File: src/rtl/fifo_nibble_uart_tx.sv
// ============================================================================
// Module      : fifo_nibble_uart_tx
// Description : Reads two nibbles from an upstream FIFO and sends the
//               assembled byte as a UART frame: start, 8 data bits LSB
//               first, optional even parity, stop. Define UART_PARITY_EN
//               to enable the parity bit.
// Revision    : 1.0 - initial release
// ============================================================================
`timescale 1ns/1ps
`default_nettype none

module fifo_nibble_uart_tx #(
    parameter int WIDTH        = 4,
    parameter int CLKS_PER_BIT = 8
) (
    input  logic             clk,
    input  logic             reset,
    input  logic             empty,
    input  logic [WIDTH-1:0] rdata,
    output logic             rd_rq,
    output logic             tx,
    output logic             busy,
    output logic             frame_done
);

    localparam logic [7:0] C_LAST_TICK = 8'(CLKS_PER_BIT - 1);

    typedef enum logic [3:0] {
        S_IDLE    = 4'd0,
        S_REQ_LO  = 4'd1,
        S_CAP_LO  = 4'd2,
        S_WAIT_HI = 4'd3,
        S_REQ_HI  = 4'd4,
        S_CAP_HI  = 4'd5,
        S_START   = 4'd6,
        S_DATA    = 4'd7,
        S_PARITY  = 4'd8,
        S_STOP    = 4'd9
    } state_t;

    state_t     state_q, state_d;
    logic [7:0] baud_q, baud_d;
    logic [2:0] bit_q, bit_d;
    logic [7:0] byte_q, byte_d;
    logic       tx_q, tx_d;
    logic       rd_rq_q, rd_rq_d;
    logic       busy_q, busy_d;
    logic       frame_done_q, frame_done_d;

    logic       w_tick;

    assign w_tick = (baud_q == C_LAST_TICK);

    always_comb begin
        state_d = state_q;
        baud_d  = baud_q;
        bit_d   = bit_q;
        byte_d  = byte_q;

        case (state_q)
            S_IDLE: begin
                if (!empty) state_d = S_REQ_LO;
            end
            S_REQ_LO: begin
                state_d = S_CAP_LO;
            end
            S_CAP_LO: begin
                byte_d[3:0] = rdata[3:0];
                state_d     = empty ? S_WAIT_HI : S_REQ_HI;
            end
            S_WAIT_HI: begin
                if (!empty) state_d = S_REQ_HI;
            end
            S_REQ_HI: begin
                state_d = S_CAP_HI;
            end
            S_CAP_HI: begin
                byte_d[7:4] = rdata[3:0];
                baud_d      = 8'd0;
                bit_d       = 3'd0;
                state_d     = S_START;
            end
            S_START: begin
                if (w_tick) begin
                    baud_d  = 8'd0;
                    bit_d   = 3'd0;
                    state_d = S_DATA;
                end else begin
                    baud_d = baud_q + 8'd1;
                end
            end
            S_DATA: begin
                if (w_tick) begin
                    baud_d = 8'd0;
                    if (bit_q == 3'd7) begin
                        bit_d = 3'd0;
`ifdef UART_PARITY_EN
                        state_d = S_PARITY;
`else
                        state_d = S_STOP;
`endif
                    end else begin
                        bit_d = bit_q + 3'd1;
                    end
                end else begin
                    baud_d = baud_q + 8'd1;
                end
            end
`ifdef UART_PARITY_EN
            S_PARITY: begin
                if (w_tick) begin
                    baud_d  = 8'd0;
                    state_d = S_STOP;
                end else begin
                    baud_d = baud_q + 8'd1;
                end
            end
`endif
            S_STOP: begin
                if (w_tick) begin
                    baud_d  = 8'd0;
                    state_d = S_IDLE;
                end else begin
                    baud_d = baud_q + 8'd1;
                end
            end
            default: begin
                state_d = S_IDLE;
                baud_d  = 8'd0;
                bit_d   = 3'd0;
            end
        endcase

        // Outputs are decoded from the next state so they register cleanly
        rd_rq_d      = (state_d == S_REQ_LO) || (state_d == S_REQ_HI);
        busy_d       = (state_d != S_IDLE);
        frame_done_d = (state_d == S_STOP) && (baud_d == C_LAST_TICK);

        case (state_d)
            S_START:  tx_d = 1'b0;
            S_DATA:   tx_d = byte_d[bit_d];
`ifdef UART_PARITY_EN
            S_PARITY: tx_d = ^byte_d;
`endif
            default:  tx_d = 1'b1;
        endcase
    end

    always_ff @(posedge clk) begin
        if (reset) begin
            state_q      <= S_IDLE;
            baud_q       <= 8'd0;
            bit_q        <= 3'd0;
            byte_q       <= 8'd0;
            tx_q         <= 1'b1;
            rd_rq_q      <= 1'b0;
            busy_q       <= 1'b0;
            frame_done_q <= 1'b0;
        end else begin
            state_q      <= state_d;
            baud_q       <= baud_d;
            bit_q        <= bit_d;
            byte_q       <= byte_d;
            tx_q         <= tx_d;
            rd_rq_q      <= rd_rq_d;
            busy_q       <= busy_d;
            frame_done_q <= frame_done_d;
        end
    end

    assign tx         = tx_q;
    assign rd_rq      = rd_rq_q;
    assign busy       = busy_q;
    assign frame_done = frame_done_q;

endmodule

`default_nettype wire

File: config.mk
export PLATFORM = ihp-sg13g2
export DESIGN_NAME = fifo_nibble_uart_tx
export DESIGN_NICKNAME = d
export VERILOG_FILES = /design/src/rtl/fifo_nibble_uart_tx.sv
export SDC_FILE = /design/constraint.sdc
export NUM_CORES = 1
export LEC_CHECK = 0
export BUFFER_PORTS_ARGS = -buffer_cell sg13g2_buf_4
export CAP_MARGIN = 20
export CORE_AREA = 20 20 95 98
export CTS_BUF_LIST = sg13g2_buf_4
export CTS_CLUSTER_DIAMETER = 120
export DETAILED_ROUTE_END_ITERATION = 7
export DIE_AREA = 0 0 115 118
export GPL_TIMING_DRIVEN = 0
export PLACE_DENSITY = 0.74
export SYNTH_ARGS = -nofsm -noshare
export SYNTH_HDL_FRONTEND = slang
export SYNTH_SLANG_ARGS = --single-unit
File: constraint.sdc
create_clock -name clk -period 2.95 [get_ports clk]
set_input_delay 0.295 -clock clk [delete_from_list [all_inputs] [get_ports clk]]
set_output_delay 0.295 -clock clk [all_outputs]
set_load 0.05 [all_outputs]
==> reports/results.tsv <==
metric	value	unit
timing.rr.end	tx	
drt_wl_total	4.69	mm
rows	19	
syn_area	2990	um^2
detail_route.first_pass.iterations	4	
power.switching	0.000122	W
dp_hpwl	3.60	mm
groute.usage.overall	5.16	%
grt_pass1_wl	7.88	mm
h-tree-depth	2	
die_y	118	um
syn_avg_cell_area	14.7	um^2
clock-root-buffer	buf_4	
fmax	592	MHz
core_area	5340	um^2
num_vias	1433	
cp_max_fo	8	
crit_buf_inv	2	
switching_share	16.9	%
synth.distinct_cells	28	
routedWlPerCell	18.8	um
place_ws	1320	ps
status	finished clean	
wl_metal3	2.20	mm
grt_max_degree	9	
critical_path.most_common_cell	o21ai_1	
maxCapViolCount	0	
power.share.combinational	10.4	%
hold_class	in -> reg	
critical_path_class	reg -> reg	
clock_latency	200	ps
crit_chain	buf_4 > buf_1 > nand2b_1 > a21oi_1 > a221oi_1 > o21ai_1 > mux2_1 > mux4_1 > o21ai_1	
p_int	0.000600	W
cts_buffers	5	
nNetsFinal	257	
ys_warn_count	1	
synth_area_leader_cell	dfrbpq_1	
finalHoldViolCount	0	
cts_sinks	27	
tap_cells	0	
ir_worst_vdd	3480	uV
ctsResizeCount	0	
grt.overflow.total	0	
reg2reg_setup_slack	1260	ps
tns	0	ps
yosys_register_bits	27	
pwr_density_cell	211	nW/um^2
start_util	55.9	%
first_global_vias	1426	
cp.depth	9	
post_cts.repair.setup_buffers	0	
cp_top_family	compound AO/OA/AOI/OAI gates	
port_buffers	9	
critical_path.max_stage_delay	300	ps
max_slew_margin	86.7	%
drtIter0Drc	50	
die-area	13600	um^2
cts_tree	done	
clkTransAtPathRegs	50	ps
drive_above_1_share	7.63	%
fin_worst_skew	3.93	ps
startpoint	state_q[0]	
ctsLongestPathBuffers	2	
critPathRequiredTime	3020	ps
pin_count	11	
power.share.sequential	70.5	%
seq_area_frac_synth	44.3	%
cp-end-kind	flip-flop	
wl_metal2	2.37	mm
worstSetupEndpoint	tx	
avgViaCountPerCell	5.76	
pwr-share-clk	19.1	%
slew_violations	0	
yosys.area.top_type_share	44.3	%
crit_slowest_cell	o21ai_1	
route.antenna.remaining_nets	0	
synth_area_leaders	dfrbpq_1, a21oi_1, nand2_1	
worstRegToRegCells	9	
wl_metal4	110	um
drc	0	
fanout_violations	0	
area_delta_synth_final	14.5	%
tightest_slew	332	ps
syn_inst	203	
layout_worst_path_cycle_share	57.2	%
final-setup-viol-count	0	
place_congestion	0.493	
p_leak	132	nW
diodes	0	
start_kind	flip-flop	
fin_crit	1690	ps
cts_hold_buf	0	
grt_setup_unrepaired	false	
r2r_start	state_q[0]	
dieWidth	115	um
fin_ws	1260	ps
arrival	1760	ps
antenna_found_initial	0	
==> synthesized netlist by cell type <==
master	count
and2_1	3
inv_1	21
nor2_1	19
buf_1	6
mux4_1	3
tiehi	1
xnor2_1	2
mux2_1	5
nand2b_1	6
a221oi_1	2
nand2_1	23
nor2b_1	5
nor2_2	1
o21ai_1	16
a21oi_1	21
nand3b_1	1
a22oi_1	6
or2_1	5
nand4_1	3
mux2_2	1
dfrbpq_1	27
nor3_1	8
and3_1	4
a21o_1	1
buf_4	2
nand3_1	9
buf_8	1
nor4_1	1
==> cell type report <==
type / count / area (um^2)
tie cells: 27 / 196
inverters: 21 / 114
multi-input cells: 145 / 1450
clock buffers: 5 / 72.6
repair buffers: 14 / 167
fillers: 290 / 1920
flip-flops and latches: 27 / 1320
clock inverters: 1 / 5.44
plain buffers: 9 / 96.2
==> sequential cells by signal, summed over array words and instances (netlist names) <==
register and flops:
baud_q 8, byte_q 8, state_q 4, bit_q 3
busy 1, frame_done 1, rd_rq 1, tx 1
==> worst min path at each step <==
stage | start | end | slack, ps | cells after the start
6_report | empty | rd_rq | 260 | 2
5_1_grt | empty | rd_rq | 250 | 2
4_1_cts | empty | rd_rq | 260 | 2
3_5_place_dp | byte_q[5] | byte_q[5] | 290 | 2
3_3_place_gp | byte_q[7] | byte_q[7] | 290 | 2
2_1_floorplan | byte_q[4] | byte_q[4] | 280 | 2
==> power by group through the flow <==
stage | Clock [W] | Combinational (W) | Sequential, W
global placement | 0 | 0.0000719 | 0.000516
floorplan | 0 | 0.0000460 | 0.000522
finish | 0.000138 | 0.0000748 | 0.000509
detailed placement | 0 | 0.0000733 | 0.000516
CTS | 0.000145 | 0.0000742 | 0.000509
global route | 0.000158 | 0.0000823 | 0.000509
==> layer usage <==
metal | vias to the layer above | GRT usage [%] | part of all wire [%]
Metal1 | 780 | - | -
Metal2 | 630 | 12.6 | 51
Metal3 | 23 | 8.40 | 47
Metal4 | 0 | 0 | 2.3
Metal5 | - | 0 | 0
==> logic make-up after synthesis <==
logic type,after synthesis,share of synthesized area (%)
and+or+nand+nor,88,25.1
AOI/OAI and AO/OA,46,14.8
buffers and inverters,30,7.05
DFF,27,44.3
muxes,9,7.53
xor gates and xnor gates,2,0.972
other,1,0.243
==> metrics by stage <==
stage / hold WS [ps] / total power (W) / area [um^2] / util (%) / instances
2_1_floorplan: 278 / 0.000568 / 3180 / - / 229
3_3_place_gp: 289 / 0.000588 / 3310 / 61.9 / 238
3_5_place_dp: 295 / 0.000590 / 3340 / 62.5 / 243
4_1_cts: 255 / 0.000728 / 3420 / 64.0 / 249
5_1_grt: 247 / 0.000750 / 3420 / 64.0 / 249
6_report: 259 / 0.000722 / 3420 / 64.0 / 249
==> cell usage in the layout, fill, tap and decap left out, drive strengths merged <==
cell,instances
nor3,8
nor4,1
nand4,3
and3,4
nand2,23
nand3,9
or2,5
xnor2,2
mux2,6
buf,28
dfrbpq,27
and2,3
nand3b,1
nand2b,6
nor2,20
a221oi,2
a22oi,6
tiehi,27
nor2b,5
inv,22
a21oi,21
mux4,3
o21ai,16
a21o,1
No activity file was read; power rests on OpenSTA's default activity.
